**src/rtl/mem_arbiter_if.sv**
```systemverilog
// Bus bundle for mem_arbiter: the fetch (F) and data (D) requester ports,
// the shared 16-bit memory port and the busy indication.
interface mem_arbiter_if;
  logic        f_req;
  logic [15:0] f_addr;
  logic        f_ack;
  logic [15:0] f_rdata;
  logic        f_err;

  logic        d_req;
  logic        d_we;
  logic [15:0] d_addr;
  logic [15:0] d_wdata;
  logic        d_ack;
  logic [15:0] d_rdata;
  logic        d_err;

  logic        mem_en;
  logic        mem_we;
  logic [15:0] mem_addr;
  logic [15:0] mem_wdata;
  logic [15:0] mem_rdata;
  logic        mem_ready;

  logic        busy;

  // Arbiter side.
  modport slave (
    input  f_req, f_addr, d_req, d_we, d_addr, d_wdata, mem_rdata, mem_ready,
    output f_ack, f_rdata, f_err, d_ack, d_rdata, d_err,
           mem_en, mem_we, mem_addr, mem_wdata, busy
  );

  // Requester / memory side.
  modport master (
    output f_req, f_addr, d_req, d_we, d_addr, d_wdata, mem_rdata, mem_ready,
    input  f_ack, f_rdata, f_err, d_ack, d_rdata, d_err,
           mem_en, mem_we, mem_addr, mem_wdata, busy
  );
endinterface

```
**src/rtl/mem_arbiter.sv**
```systemverilog
// mem_arbiter: shares one 16-bit memory port between the fetch (F) and
// data (D) requesters. Ties are broken round-robin, the memory request is
// held until mem_ready, and a watchdog aborts accesses that never complete.
//
// state | meaning
// IDLE  | no access; grant on any request
// BUSY  | access on the memory port, waiting for mem_ready or the watchdog
// ACK   | one-cycle ack/err pulse to the owner, no grant
module mem_arbiter #(
  parameter int unsigned TIMEOUT = 16
) (
  input  logic          clk,
  input  logic          reset,
  mem_arbiter_if.slave  bus
);

  typedef enum logic [1:0] {
    IDLE = 2'd0,
    BUSY = 2'd1,
    ACK  = 2'd2
  } state_t;

  localparam logic       PORT_F   = 1'b0;
  localparam logic       PORT_D   = 1'b1;
  // Counter value on the last BUSY cycle the watchdog allows.
  localparam logic [7:0] CNT_LAST = 8'(TIMEOUT - 1);

  state_t      state_q;
  logic        owner_q;
  logic        last_q;
  logic [7:0]  cnt_q;
  logic        mem_en_q;
  logic        mem_we_q;
  logic [15:0] mem_addr_q;
  logic [15:0] mem_wdata_q;
  logic        f_ack_q;
  logic        f_err_q;
  logic [15:0] f_rdata_q;
  logic        d_ack_q;
  logic        d_err_q;
  logic [15:0] d_rdata_q;
  logic        busy_q;

  logic        req_any;
  logic        grant_d;

  // Choose the port a grant in IDLE would go to: the lone requester, or on a tie the one not served last.
  always_comb begin
    req_any = bus.f_req | bus.d_req;
    grant_d = PORT_F;
    if (bus.f_req && bus.d_req) begin
      grant_d = ~last_q;
    end else if (bus.d_req) begin
      grant_d = PORT_D;
    end
  end

  // Arbiter FSM with all outputs registered.
  always_ff @(posedge clk or posedge reset) begin
    if (reset) begin
      state_q     <= IDLE;
      owner_q     <= PORT_F;
      last_q      <= PORT_D;
      cnt_q       <= '0;
      mem_en_q    <= 1'b0;
      mem_we_q    <= 1'b0;
      mem_addr_q  <= '0;
      mem_wdata_q <= '0;
      f_ack_q     <= 1'b0;
      f_err_q     <= 1'b0;
      f_rdata_q   <= '0;
      d_ack_q     <= 1'b0;
      d_err_q     <= 1'b0;
      d_rdata_q   <= '0;
      busy_q      <= 1'b0;
    end else begin
      case (state_q)
        IDLE: begin
          if (req_any) begin
            state_q  <= BUSY;
            busy_q   <= 1'b1;
            owner_q  <= grant_d;
            last_q   <= grant_d;
            cnt_q    <= '0;
            mem_en_q <= 1'b1;
            if (grant_d == PORT_D) begin
              mem_addr_q  <= bus.d_addr;
              mem_we_q    <= bus.d_we;
              mem_wdata_q <= bus.d_wdata;
            end else begin
              // Fetches are always reads; mem_wdata is don't-care and left alone.
              mem_addr_q <= bus.f_addr;
              mem_we_q   <= 1'b0;
            end
          end
        end
        BUSY: begin
          // mem_ready takes priority over the watchdog on the same cycle.
          if (bus.mem_ready || (cnt_q == CNT_LAST)) begin
            state_q  <= ACK;
            mem_en_q <= 1'b0;
            mem_we_q <= 1'b0;
            if (owner_q == PORT_D) begin
              d_ack_q <= 1'b1;
              d_err_q <= ~bus.mem_ready;
              if (!bus.mem_ready) begin
                d_rdata_q <= '0;
              end else if (!mem_we_q) begin
                d_rdata_q <= bus.mem_rdata;
              end
            end else begin
              f_ack_q   <= 1'b1;
              f_err_q   <= ~bus.mem_ready;
              f_rdata_q <= bus.mem_ready ? bus.mem_rdata : 16'h0000;
            end
          end else begin
            cnt_q <= cnt_q + 8'd1;
          end
        end
        ACK: begin
          state_q <= IDLE;
          busy_q  <= 1'b0;
          f_ack_q <= 1'b0;
          f_err_q <= 1'b0;
          d_ack_q <= 1'b0;
          d_err_q <= 1'b0;
        end
        default: begin
          state_q <= IDLE;
          busy_q  <= 1'b0;
        end
      endcase
    end
  end

  assign bus.mem_en    = mem_en_q;
  assign bus.mem_we    = mem_we_q;
  assign bus.mem_addr  = mem_addr_q;
  assign bus.mem_wdata = mem_wdata_q;
  assign bus.f_ack     = f_ack_q;
  assign bus.f_err     = f_err_q;
  assign bus.f_rdata   = f_rdata_q;
  assign bus.d_ack     = d_ack_q;
  assign bus.d_err     = d_err_q;
  assign bus.d_rdata   = d_rdata_q;
  assign bus.busy      = busy_q;

endmodule

```
**src/flat_wrapper.sv**
```systemverilog
// flat-port wrapper written by rule: the top's interface ports become plain ports
module mem_arbiter_flat 
#(
  parameter int unsigned TIMEOUT = 16
)
  (clk, reset, bus_f_req, bus_f_addr, bus_d_req, bus_d_we, bus_d_addr, bus_d_wdata, bus_mem_rdata, bus_mem_ready, bus_f_ack, bus_f_rdata, bus_f_err, bus_d_ack, bus_d_rdata, bus_d_err, bus_mem_en, bus_mem_we, bus_mem_addr, bus_mem_wdata, bus_busy);
  mem_arbiter_if bus_i ();
  input  logic clk;
  input  logic reset;
  input wire logic [$bits(bus_i.f_req)-1:0] bus_f_req;
  input wire logic [$bits(bus_i.f_addr)-1:0] bus_f_addr;
  input wire logic [$bits(bus_i.d_req)-1:0] bus_d_req;
  input wire logic [$bits(bus_i.d_we)-1:0] bus_d_we;
  input wire logic [$bits(bus_i.d_addr)-1:0] bus_d_addr;
  input wire logic [$bits(bus_i.d_wdata)-1:0] bus_d_wdata;
  input wire logic [$bits(bus_i.mem_rdata)-1:0] bus_mem_rdata;
  input wire logic [$bits(bus_i.mem_ready)-1:0] bus_mem_ready;
  output wire logic [$bits(bus_i.f_ack)-1:0] bus_f_ack;
  output wire logic [$bits(bus_i.f_rdata)-1:0] bus_f_rdata;
  output wire logic [$bits(bus_i.f_err)-1:0] bus_f_err;
  output wire logic [$bits(bus_i.d_ack)-1:0] bus_d_ack;
  output wire logic [$bits(bus_i.d_rdata)-1:0] bus_d_rdata;
  output wire logic [$bits(bus_i.d_err)-1:0] bus_d_err;
  output wire logic [$bits(bus_i.mem_en)-1:0] bus_mem_en;
  output wire logic [$bits(bus_i.mem_we)-1:0] bus_mem_we;
  output wire logic [$bits(bus_i.mem_addr)-1:0] bus_mem_addr;
  output wire logic [$bits(bus_i.mem_wdata)-1:0] bus_mem_wdata;
  output wire logic [$bits(bus_i.busy)-1:0] bus_busy;
  assign bus_i.f_req = bus_f_req;
  assign bus_i.f_addr = bus_f_addr;
  assign bus_i.d_req = bus_d_req;
  assign bus_i.d_we = bus_d_we;
  assign bus_i.d_addr = bus_d_addr;
  assign bus_i.d_wdata = bus_d_wdata;
  assign bus_i.mem_rdata = bus_mem_rdata;
  assign bus_i.mem_ready = bus_mem_ready;
  assign bus_f_ack = bus_i.f_ack;
  assign bus_f_rdata = bus_i.f_rdata;
  assign bus_f_err = bus_i.f_err;
  assign bus_d_ack = bus_i.d_ack;
  assign bus_d_rdata = bus_i.d_rdata;
  assign bus_d_err = bus_i.d_err;
  assign bus_mem_en = bus_i.mem_en;
  assign bus_mem_we = bus_i.mem_we;
  assign bus_mem_addr = bus_i.mem_addr;
  assign bus_mem_wdata = bus_i.mem_wdata;
  assign bus_busy = bus_i.busy;
  mem_arbiter #(.TIMEOUT(TIMEOUT)) u_core (.clk(clk), .reset(reset), .bus(bus_i));
endmodule
```
**config.mk**
```make
export PLATFORM = asap7
export DESIGN_NAME = mem_arbiter_flat
export DESIGN_NICKNAME = d
export VERILOG_FILES = /design/src/rtl/mem_arbiter_if.sv /design/src/rtl/mem_arbiter.sv /design/src/flat_wrapper.sv
export SDC_FILE = /design/constraint.sdc
export NUM_CORES = 1
export LEC_CHECK = 0
export ABC_CLOCK_PERIOD_IN_PS = 411
export BUFFER_PORTS_ARGS = -buffer_cell BUFx4_ASAP7_75t_R
export CORE_AREA = 1.5 1.5 13.7 13.9
export CORNER = BC
export DETAILED_ROUTE_END_ITERATION = 12
export DIE_AREA = 0 0 15.2 15.4
export GPL_TIMING_DRIVEN = 1
export PLACE_DENSITY_LB_ADDON = 0.2
export SLEW_MARGIN = 20
export SYNTH_ARGS = -nofsm -noshare
export SYNTH_HDL_FRONTEND = slang
export SYNTH_SLANG_ARGS = --single-unit
```
**constraint.sdc**
```tcl
# times in ps, capacitances in fF
create_clock -name clk -period 411 [get_ports clk]
set_input_delay 61.65 -clock clk [delete_from_list [all_inputs] [get_ports clk]]
set_output_delay 61.65 -clock clk [all_outputs]
set_load 1 [all_outputs]
```
; ---- After elaboration in Yosys (flattened, before gate mapping)
; Index checks and enable logic that the tools add are counted.
[totals]
reg_bits = 83
in_bits = 70
output_inout_bits = 71
elab_cells = 76
[op_classes]
add_sub_neg = 1
eq_ne = 9
muxes = 31
bitwise_logic = 5
n_reduce_logical = 15
[op_table]
columns = operator, n
row1 = 2-to-1 mux 16 bit, 4
row2 = AND reduction 3 bit, 6
row3 = 2-to-1 mux 8 bit, 2
row4 = case mux 8 bit (2 select lines), 1
row5 = 2-to-1 mux 1 bit, 14
row6 = case mux 1 bit (2 select lines), 7
row7 = adder 8 x 1 -> 8 bit (second input constant), 1
row8 = equality test 8 x 4 -> 1 bit (second input constant), 1
row9 = inequality test 2 x 1 -> 1 bit (second input constant), 3
row10 = inequality test 2 bit (second input constant), 3
row11 = AND reduction 2 bit, 3
row12 = 2-to-1 mux 2 bit, 2
row13 = inverter 1 bit, 4
row14 = case mux 2 bit (2 select lines), 1
row15 = AND reduction 4 bit, 1
row16 = nonzero test 2 bit, 2
row17 = equality test 2 x 1 -> 1 bit (second input constant), 1
row18 = equality test 2 bit (second input constant), 1
row19 = logical NOT 2 bit, 1
row20 = logical AND 1 bit, 1
row21 = logical OR 1 bit, 1
row22 = bitwise OR 1 bit, 1

; ---- Depth between registers and ports, before layout
; Gate-level depths: netlist of the first run.
[logic_depth]
ltp_word = 5
mapped_depth = 6
ltp_nobuf = 5

; ---- Worst setup path before layout of the first run
; OpenSTA, ideal clock, no wires.
[synth_timing]
path_kind = register -> register
startpoint = register u_core.cnt_q[1]
endpoint = register u_core.f_rdata_q[10], in the netlist u_core.bus.f_rdata[10]
setup_ps = 5.3
arrival_ps = 186.7
required_ps = 405.7
slack_ps = 219.0
stages_incl_launch_ff = 7
n_path_buf = 2
synth_period_minus_slack_ps = 192.0
cell_sequence = DFFASRHQNx1 -> BUFx6f -> OR4x2 -> OA31x2 -> OR3x2 -> BUFx6f -> AO22x2
[synth_between]
elab_chain_cells = 3
[synth_rtl]
columns = element, line
row1 = start: declaration, mem_arbiter.sv:31  ; logic [7:0] cnt_q;
row2 = start signal: assignment, mem_arbiter.sv:117  ; cnt_q <= cnt_q + 8'd1;
row3 = equality test 8 x 4 -> 1 bit, mem_arbiter.sv:99  ; if (bus.mem_ready || (cnt_q == CNT_LAST)) begin
row4 = logical OR 1 bit, mem_arbiter.sv:99
row5 = AND reduction 3 bit (no line), --
row6 = end signal: assignment, mem_arbiter.sv:114  ; f_rdata_q <= bus.mem_ready ? bus.mem_rdata : 16'h0000;
row7 = end: declaration, mem_arbiter.sv:38  ; logic [15:0] f_rdata_q;
; Every way passes these cells.
; A chain may end at the register's enable or synchronous reset.

; ---- Worst setup path in the final report of the first run
[layout_timing]
startpoint = register u_core.last_q
endpoint = register u_core.mem_wdata_q[2], in the netlist u_core.bus.mem_wdata[2]
[layout_between]
elab_chain_cells = 3
[layout_rtl]
columns = element, line
row1 = start: declaration, mem_arbiter.sv:30  ; logic last_q;
row2 = start signal: assignment, mem_arbiter.sv:83  ; last_q <= grant_d;
row3 = inverter 1 bit, mem_arbiter.sv:52  ; grant_d = ~last_q;
row4 = 2-to-1 mux 1 bit, mem_arbiter.sv:51  ; if (bus.f_req && bus.d_req) begin
row5 = AND reduction 3 bit (no line), --
row6 = end signal: assignment, mem_arbiter.sv:89  ; mem_wdata_q <= bus.d_wdata;
row7 = end: declaration, mem_arbiter.sv:35  ; logic [15:0] mem_wdata_q;
; Every way passes these cells.

==> impl_metrics.py, run 1 <==
metrics = {
    "status": {
        "outcome": "finished, final reports clean",
    },
    "logic_synthesis": {
        "netlist_area_um2": 58.4,
        "syn_inst": 393,
        "yosysWarnings": 1,
        "syn_area_per_cell_um2": 0.149,
        "yosys.cell_types.count": 35,
        "synthFlopType": "DFFASRHQNx1",
        "async_flop_share_pct": 100,
        "ys_seq_elements": 83,
        "yosysSeqAreaShare_pct": 53.9,
    },
    "drt": {
        "drtIter0Drc": 82,
        "wl_um": 1400,
        "routed_via_density": 6.36,
        "postRouteAntennaNets": 0,
        "drc_errors": 0,
        "vias": 4457,
        "routedWlPerCell_um": 1.99,
        "drt_pass1_iterations": 4,
    },
    "flow_run": {
        "maxCapViolations": 0,
    },
    "global_route": {
        "grt_pass1_wl_um": 2170,
        "gr-usage-all-layers_pct": 7.20,
        "grt_max_degree": 53,
        "grt_overflow_total": 0,
        "grt_pass1_vias": 4193,
    },
    "floorplanning": {
        "core_area_um2": 148,
        "num_rows": 45,
        "die_area_um2": 234,
        "ios": 141,
        "dieHeight_um": 15.4,
        "dieWidth_um": 15.2,
        "start_util_pct": 39.5,
    },
    "sta": {
        "setup_viol": 0,
        "final_hold_viol_count": 0,
        "fin_skew_ps": 2.91,
        "fin_crit_ps": 264,
        "fmax_ghz": 3.78,
        "fin_crit_sh_pct": 64.3,
        "max-slew-margin-rel_pct": 43.2,
        "slew_violations": 0,
        "tightestPinTransition_ps": 182,
        "fin_tns_setup_ps": 0,
        "rsz0062_at_grt": "no",
    },
    "clock_network": {
        "clk_pin_slew_worst_paths_ps": 20,
        "clockBufferDepth": 2,
        "cts_max_level": 3,
        "clk_latency_ps": 48,
        "ctsResizeCount": 0,
        "postCtsHoldBufs": 0,
        "numClockSinks": 83,
        "cts_tree": "done",
        "clockRootBuffer": "BUFx4",
        "postCtsSetupBuffers": 0,
        "cts_buffers": 9,
    },
    "pwr": {
        "p_per_area_nw_per_um2": 18600,
        "swShare_pct": 33.8,
        "clkPwrFrac_pct": 13.0,
        "internal_power_uw": 969,
        "ir_drop_v": 0.00311,
        "power.switching_uw": 496,
        "power_frac_comb_pct": 48.0,
        "p_seq_share_pct": 39.0,
        "p_leak_nw": 37.0,
    },
    "finish": {
        "diodes": 0,
        "final_cell_area_um2": 78.8,
        "fin_cells": 701,
        "drive_above_1_share_pct": 41.7,
        "final_cell_mix": "149 x BUFx4, 88 x INVx1, 83 x DFFASRHQNx1, 83 x TIEHIx1, 34 x OA21x2",
        "final_common_cell": "BUFx4",
        "finalNetCount": 676,
        "area_delta_synth_final_pct": 35.1,
        "num-fill-cells": 816,
    },
    "worst_hold_path": {
        "hp-class": "in2reg",
    },
    "critical_path": {
        "reg2reg_depth": 4,
        "crit_arrival_ps": 299,
        "r2r-start": "u_core.last_q",
        "r2r_end": "u_core.bus.mem_wdata[2]",
        "cp-endpoint": "u_core.bus.mem_wdata[2]",
        "cp.required_ps": 446,
        "ff2ff_setup_slack_ps": 147,
        "startpoint": "u_core.last_q",
        "criticalPathCategory": "reg2reg",
        "startpoint_type": "flip-flop",
        "endpoint_kind": "flip-flop",
        "critPathMaxFanout": 19,
    },
    "placement": {
        "routabilityCongestion": 0.536,
        "dp_hpwl_um": 1040,
        "postPlaceCellArea_um2": 77.2,
        "placed_cells": 685,
        "port_buffers": 140,
    },
}
==> cell families (layout without fill, tap and decap cells) <==
group                  Yosys count  after routing  share of synthesized area [%]
AO/OA/AOI/OAI                  125            125                           24.2
XOR/XNOR                         1              1                          0.275
buffers and inverters          111            247                           9.99
AND/OR/NAND/NOR                 72             72                           11.6
other                            1             83                         0.0749
flip-flops                      83             83                           53.9
==> cell usage after synthesis (6+ instances only) <==
| master | count | area, um^2 |
|---|---|---|
| DFFASRHQNx1 | 83 | 31.5 |
| AO32x1 | 17 | 1.98 |
| OR2x2 | 17 | 1.49 |
| AO21x1 | 27 | 2.36 |
| AO22x1 | 7 | 0.919 |
| INVx1 | 89 | 3.89 |
| OA21x2 | 34 | 3.47 |
| OA211x2 | 18 | 2.10 |
| AND3x1 | 6 | 0.525 |
| NAND2x1 | 21 | 1.84 |
| OR3x1 | 7 | 0.612 |
| AO22x2 | 9 | 1.31 |
| BUFx2 | 17 | 1.24 |
==> state kept, by name, indices dropped and copies added, names as in the netlist <==
register              flops
u_core.bus.d_rdata       16
u_core.bus.f_rdata       16
u_core.bus.mem_addr      16
u_core.bus.mem_wdata     16
u_core.cnt_q              8
u_core.state_q            2
u_core.bus.busy           1
u_core.bus.d_ack          1
u_core.bus.d_err          1
u_core.bus.f_ack          1
u_core.bus.f_err          1
u_core.bus.mem_en         1
u_core.bus.mem_we         1
u_core.last_q             1
u_core.owner_q            1
==> area by class of cell <==
type | count | area [um^2] | area share, %
Clock inverter | 6 | 0.569 | 0.721
Sequential cell | 83 | 31.5 | 39.9
Timing Repair Buffer | 142 | 14.5 | 18.4
Tie cell | 83 | 3.63 | 4.61
Tap cell | 90 | 2.62 | 3.33
Clock buffer | 10 | 1.09 | 1.39
Multi-Input combinational cell | 198 | 21.0 | 26.7
Inverter | 89 | 3.91 | 4.96
==> per-stage QoR <==
step                power, mW  util, %  hold WS [ps]  setup slack [ps]
global route             1.52     53.4          25.9               141
floorplan                1.02        -          36.9               132
detailed placement       1.29     52.3          38.4               151
finish                   1.46     53.4          29.1               147
global placement         1.28     52.3          38.4               153
CTS                      1.48     53.4          27.6               150
==> worst min path at each step <==
stage,startpoint,to,slack (ps),depth (start not counted)
after global routing,bus_mem_rdata[3],u_core.bus.f_rdata[3],26,2
final,bus_d_we,u_core.bus.mem_we,29,2
after floorplan,u_core.bus.f_ack,u_core.bus.f_ack,37,1
after CTS,bus_d_we,u_core.bus.mem_we,28,2
after detailed placement,u_core.bus.d_ack,u_core.bus.d_ack,38,1
after global placement,u_core.bus.f_ack,u_core.bus.f_ack,38,1
==> power groups by stage <==
stage | clock network (mW) | registers [mW] | logic [mW]
after floorplan | 0 | 0.554 | 0.462
after global placement | 0 | 0.579 | 0.703
after detailed placement | 0 | 0.579 | 0.709
after CTS | 0.194 | 0.571 | 0.712
after global routing | 0.203 | 0.578 | 0.740
final | 0.191 | 0.571 | 0.703
==> routing by layer <==
layer  up-vias  global-route usage, %  wire, um  part of all wire (%)
M1        1654                      -         -                     -
M2        2435                   15.7       524                    38
M3         288                   13.3       631                    45
M4          80                   3.28       151                    11
M5           0                   3.42        88                   6.3
M6           0                      0         0                     0
M7           -                      0         0                     0
==> critical path: stages, from the launching register on <==
cell and delay [ps]:
DFFASRHQNx1 76, INVx1 23, AO21x1 51, NOR2x1 64, OA21x2 29
Note: power is estimated with default switching activity, not from simulation.
==> inputs of run 2 (changes only) <==
- ABC_AREA: unset -> 1
- ABC_CLOCK_PERIOD_IN_PS: 411 -> 210
- CORE_AREA: 1.5 1.5 13.7 13.9 -> 1.5 1.5 14.3 14.5
- DIE_AREA: 0 0 15.2 15.4 -> 0 0 15.8 16
- clock period: 411 -> 210 ps (I/O delays scaled with it)
==> run 2 against run 1 <==
Cell count rose by 16%. Sequential share of layout area down 3.8 points. First-iteration DRC count rose by 16%. Final area grew 10%. Critical path type unchanged. Sequential power rose by 89%. Global-route usage shrank 0.13 points. Fmax is 34% higher. Register-to-register slack got worse by 130 ps. Via count rose by 7.7%. Sequential cell count stayed put. Clock-buffer cell count rose by 3.
==> impl_metrics.py, run 2 <==
metrics = {
    "status": {
        "outcome": "finished, final reports clean",
    },
    "sta": {
        "fin_tns_setup_ps": 0,
        "fin_crit_sh_pct": 94.3,
        "setup_viol": 0,
        "fin_skew_ps": 2.54,
        "slew_violations": 0,
        "fmax_ghz": 5.05,
        "fin_ws_ps": 12.0,
        "final_hold_viol_count": 0,
        "fin_hold_ws_ps": 4.64,
        "rsz0062_at_grt": "no",
        "max-slew-margin-rel_pct": 72.2,
        "tightestPinTransition_ps": 89.1,
        "fin_crit_ps": 198,
    },
    "placement": {
        "dp_hpwl_um": 1130,
        "port_buffers": 140,
        "routabilityCongestion": 0.538,
        "placed_cells": 780,
        "dp_slack_ps": 14.5,
    },
    "global_route": {
        "gr-usage-all-layers_pct": 7.08,
        "grt_pass1_vias": 4529,
        "grt_overflow_total": 0,
        "grt_pass1_wl_um": 2320,
        "grt_max_degree": 35,
    },
    "critical_path": {
        "cp_slowest_cell": "DFFASRHQNx1",
        "cp_top_family": "simple AND/OR/NAND/NOR gates",
        "crit_arrival_ps": 233,
        "critPathMaxFanout": 19,
        "path_buf_inv": 1,
        "endpoint_kind": "flip-flop",
        "criticalPathCategory": "reg2reg",
        "startpoint_type": "flip-flop",
        "cp.required_ps": 245,
        "slowest_delay_ps": 57,
        "path_cells": "NOR2x2 -> NAND2x1 -> OAI21x1 -> BUFx3 -> AND3x1 -> OR2x2",
    },
    "drt": {
        "vias": 4802,
        "routed_via_density": 5.91,
        "wl_um": 1460,
        "drt_pass1_iterations": 3,
        "dr_wl_m4_um": 179,
        "postRouteAntennaNets": 0,
        "m2_length_um": 536,
        "drc_errors": 0,
        "m3_length_um": 675,
        "drtIter0Drc": 95,
        "routedWlPerCell_um": 1.80,
    },
    "flow_run": {
        "maxCapViolations": 0,
    },
    "clock_network": {
        "clk_pin_slew_worst_paths_ps": 18,
        "numClockSinks": 83,
        "cts_max_level": 3,
        "cts_buffers": 9,
        "cts_tree": "done",
        "ctsResizeCount": 0,
        "clockRootBuffer": "BUFx4",
        "clockBufferDepth": 2,
        "clk_latency_ps": 47,
    },
    "floorplanning": {
        "start_util_pct": 39.7,
        "num_rows": 47,
        "die_area_um2": 253,
        "core_area_um2": 162,
        "dieHeight_um": 16,
        "ios": 141,
        "dieWidth_um": 15.8,
    },
    "logic_synthesis": {
        "post-synth-top-count-cell": "INVx1",
        "yosys.cell_types.count": 26,
        "yosysWarnings": 1,
        "netlist_area_um2": 64.2,
        "syn_inst": 473,
        "yosysSeqAreaShare_pct": 49.0,
        "syn_area_per_cell_um2": 0.136,
        "ys_seq_elements": 83,
        "async_flop_share_pct": 100,
        "synth_area_leaders": "DFFASRHQNx1 49%, OAI21x1 7.8%, INVx1 7.6%",
        "synthFlopType": "DFFASRHQNx1",
        "synth_common_cells": "111 x INVx1, 83 x DFFASRHQNx1, 47 x AO21x1",
        "yosys.area.top_type": "DFFASRHQNx1",
        "synth_top_cell_area_share_pct": 49.0,
    },
    "finish": {
        "final_cell_mix": "149 x BUFx4, 110 x INVx1, 83 x DFFASRHQNx1, 83 x TIEHIx1, 47 x AO21x1",
        "fin_cells": 812,
        "final_common_cell": "BUFx4",
        "drive_above_1_share_pct": 37.3,
        "num-fill-cells": 843,
        "area_delta_synth_final_pct": 35.6,
        "diodes": 0,
        "finalNetCount": 783,
    },
    "pwr": {
        "p_leak_nw": 42.6,
        "p_per_area_nw_per_um2": 35000,
        "ir_drop_v": 0.00696,
        "power_mw": 3.05,
    },
    "worst_hold_path": {
        "hp-class": "in2async",
    },
}
==> run 2: cell count changes after synthesis, sizes merged, moves of 14 or more <==
| cell | before | now |
|---|---|---|
| OAI21 | 3 | 43 |
| NOR2 | 2 | 39 |
| AND2 | 4 | 35 |
| INV | 89 | 113 |
| AO21 | 28 | 47 |
| OA211 | 18 | 0 |
| AO32 | 17 | 0 |
| OA21 | 34 | 18 |
| OR2 | 17 | 1 |
| AO22 | 16 | 1 |
| OA22 | 2 | 16 |
==> run 2: area by class of cell <==
class / count / area (um^2) / area share (%)
sequential: 83 / 31.5 / 36.1
multi-input combinational: 253 / 25.7 / 29.6
timing repair buffer: 170 / 16.9 / 19.4
inverter: 113 / 4.99 / 5.73
tie: 83 / 3.63 / 4.17
tap: 94 / 2.74 / 3.15
clock buffer: 13 / 1.31 / 1.51
clock inverter: 3 / 0.277 / 0.318
==> run 2: per-stage QoR <==
step                      cell area [um^2]  utilization [%]
after floorplan                       67.8                -
after global placement                84.3             52.1
after detailed placement              84.3             52.1
after CTS                             87.1             53.8
after global routing                  87.1             53.8
final                                 87.1             53.8
==> run 2: path summary, 6_finish.rpt <==
path                                  startpoint                      to  slack (ps)  cells after the start
worst min-delay path                       reset          u_core.owner_q           5                      2
max in group asynchronous                  reset   u_core.bus.f_rdata[3]         148                      3
worst max register to register   u_core.cnt_q[1]  u_core.bus.f_rdata[15]          12                      6
min in group clk                        bus_d_we       u_core.bus.mem_we          11                      3
worst min register to register  u_core.bus.f_err        u_core.bus.f_err          42                      1
worst max-delay path             u_core.cnt_q[1]  u_core.bus.f_rdata[15]          12                      6
==> run 2: timing repair <==
action	CTS	global route
hold buffers	16	0
setup buffers	0	0
endpoints found under the setup margin	0	0
endpoints found under the hold margin	16	0
==> run 2: power by group <==
| part | total [mW] | internal [mW] | switching [mW] |
|---|---|---|---|
| Combinational | 1.61 | 0.876 | 0.735 |
| Sequential | 1.08 | 0.937 | 0.141 |
| Clock | 0.359 | 0.152 | 0.207 |
| Total | 3.05 | 1.96 | 1.08 |
==> run 2: routing by layer <==
layer / GRT usage [%] / share of wire, % / vias to the layer above
M7: 0 / 0 / -
M6: 0 / 0 / 0
M5: 2.70 / 4.5 / 0
M4: 3.94 / 12 / 73
M3: 13.2 / 46 / 278
M2: 15.0 / 37 / 2594
M1: - / - / 1857
==> run 2: worst register-to-register path, stage by stage (launching register included) <==
cell         delay [ps]
DFFASRHQNx1          57
NOR2x2               21
NAND2x1              19
OAI21x1              21
BUFx3                30
AND3x1               26
OR2x2                14
==> run 2: kinds of logic (layout without fill, tap and decap cells) <==
logic type,Yosys count,in the layout,share of synthesized area (%)
buffers and inverters,136,299,10.8
AO/OA/AOI/OAI,129,129,21.6
flip-flops,83,83,49.0
AND/OR/NAND/NOR,123,123,18.2
other,1,83,0.0681
XOR/XNOR,1,1,0.250
==> inputs of run 3 (changes only) <==
- PLACE_DENSITY: unset -> 0.65
- PLACE_DENSITY_LB_ADDON: 0.2 -> unset
==> run 3 against run 2 <==
Routed wire length grew 1.6%. Core utilization is essentially flat. Register-to-register slack lost 3 ps. Largest cell class unchanged. Highest routed layer unchanged.
==> impl_metrics.py, run 3 (same netlist as run 2, synthesis figures left out) <==
metrics = {
    "sta": {
        "fin_ws_ps": 8.78,
        "final_hold_viol_count": 0,
        "max-slew-margin-rel_pct": 68.2,
        "tightestPinTransition_ps": 102,
        "slew_violations": 0,
        "rsz0062_at_grt": "no",
        "fin_crit_sh_pct": 95.8,
        "fin_crit_ps": 201,
        "fin_hold_ws_ps": 6.12,
        "setup_viol": 0,
        "fmax_ghz": 4.97,
        "fin_tns_setup_ps": 0,
        "fin_skew_ps": 3.20,
    },
    "pwr": {
        "power.switching_mw": 1.08,
        "ir_drop_v": 0.00889,
        "p_leak_nw": 42.5,
        "clkPwrFrac_pct": 11.8,
        "power_frac_comb_pct": 52.9,
        "p_seq_share_pct": 35.4,
        "internal_power_mw": 1.96,
        "swShare_pct": 35.6,
        "p_per_area_nw_per_um2": 34900,
    },
    "critical_path": {
        "crit_arrival_ps": 235,
        "endpoint_kind": "flip-flop",
        "path_cells": "NOR2x2 -> NAND2x1 -> OAI21x1 -> BUFx3 -> NAND2x1 -> AO21x1",
        "criticalPathCategory": "reg2reg",
        "cp_slowest_cell": "DFFASRHQNx1",
        "cp.required_ps": 244,
        "slowest_delay_ps": 58,
        "startpoint_type": "flip-flop",
        "critPathMaxFanout": 19,
        "cp_common_cell": "NAND2x1",
    },
    "placement": {
        "port_buffers": 140,
        "dp_slack_ps": 13.4,
        "dp_hpwl_um": 1160,
        "routabilityCongestion": 0.549,
    },
    "status": {
        "outcome": "finished, final reports clean",
    },
    "clock_network": {
        "clk_pin_slew_worst_paths_ps": 20,
        "cts_tree": "done",
        "clockRootBuffer": "BUFx4",
        "clk_latency_ps": 47,
        "ctsResizeCount": 0,
        "numClockSinks": 83,
        "cts_max_level": 3,
        "clockBufferDepth": 2,
        "cts_buffers": 9,
    },
    "floorplanning": {
        "dieWidth_um": 15.8,
        "start_util_pct": 39.7,
        "die_area_um2": 253,
        "dieHeight_um": 16,
        "num_rows": 47,
        "ios": 141,
        "core_area_um2": 162,
    },
    "drt": {
        "m2_length_um": 547,
        "vias": 4812,
        "dr_wl_m4_um": 223,
        "drtIter0Drc": 115,
        "routedWlPerCell_um": 1.82,
        "drt_pass1_iterations": 3,
        "wl_um": 1480,
        "m3_length_um": 671,
        "drc_errors": 0,
        "routed_via_density": 5.90,
        "postRouteAntennaNets": 0,
    },
    "finish": {
        "diodes": 0,
        "final_common_cell": "BUFx4",
        "finalNetCount": 786,
        "drive_above_1_share_pct": 37.6,
        "area_delta_synth_final_pct": 35.7,
        "final_cell_mix": "149 x BUFx4, 110 x INVx1, 83 x DFFASRHQNx1, 83 x TIEHIx1, 47 x AO21x1",
    },
    "global_route": {
        "grt_overflow_total": 0,
        "grt_max_degree": 31,
        "grt_pass1_wl_um": 2350,
        "gr-usage-all-layers_pct": 7.17,
        "grt_pass1_vias": 4662,
    },
    "flow_run": {
        "maxCapViolations": 0,
    },
    "worst_hold_path": {
        "hp-class": "in2async",
    },
}
-- run 3: changes by cell type in the layout (fill, tap and decap cells not counted), sizes merged --
| cell | previous run | this run |
|---|---|---|
| BUF | 183 | 186 |
-- run 3: final cells by class --
cell class                      count  area [um^2]
Clock buffer                       13         1.31
Clock inverter                      3        0.262
Fill cell                         892         74.6
Inverter                          113         4.99
Multi-Input combinational cell    253         25.7
Sequential cell                    83         31.5
Tap cell                           94         2.74
Tie cell                           83         3.63
Timing Repair Buffer              173         17.0
-- run 3: critical path: cells and delay by family, from the launching register on --
| kind | cells | cell delay, ps |
|---|---|---|
| AOI/OAI and AO/OA | 2 | 31 |
| buffers and inverters | 1 | 29 |
| DFF | 1 | 58 |
| and+or+nand+nor | 3 | 67 |
-- run 3: power groups by stage --
stage               Clock (mW)  Sequential [mW]  Combinational [mW]
detailed placement           0             1.09                1.61
global placement             0             1.09                1.60
finish                   0.358             1.08                1.61
floorplan                    0             1.08                1.04
CTS                      0.365             1.08                1.63
global route             0.383             1.09                1.69
-- run 3: what timing repair did --
| action | in CTS | in global routing |
|---|---|---|
| hold buffers | 16 | 0 |
| setup buffers | 0 | 0 |
| endpoints found under the hold margin | 16 | 0 |
-- run 3: path summary, 6_finish.rpt --
path | startpoint | to | depth (start not counted) | slack (ps)
max | u_core.cnt_q[0] | u_core.bus.mem_en | 6 | 9
min | reset | u_core.bus.f_rdata[13] | 2 | 6
max reg2reg | u_core.cnt_q[0] | u_core.bus.mem_en | 6 | 9
min reg2reg | u_core.bus.f_err | u_core.bus.f_err | 1 | 40
max in group asynchronous | reset | u_core.bus.mem_addr[6] | 3 | 137
min in group clk | bus_d_we | u_core.bus.mem_we | 3 | 11
-- run 3: metal layers --
| layer | share of wire, % | GRT usage, % |
|---|---|---|
| M2 | 37 | 15.2 |
| M5 | 2.7 | 1.93 |
| M6 | 0 | 0 |
| M4 | 15 | 4.95 |
| M3 | 45 | 13.3 |
| M7 | 0 | 0 |
-- run 3: metrics by stage --
step	util, %	std cells	total power [mW]	instance area, um^2
final	53.9	815	3.04	87.1
after global placement	52.2	783	2.69	84.4
after detailed placement	52.2	783	2.71	84.4
after floorplan	-	555	2.12	67.8
after CTS	53.9	815	3.07	87.1
after global routing	53.9	815	3.17	87.1
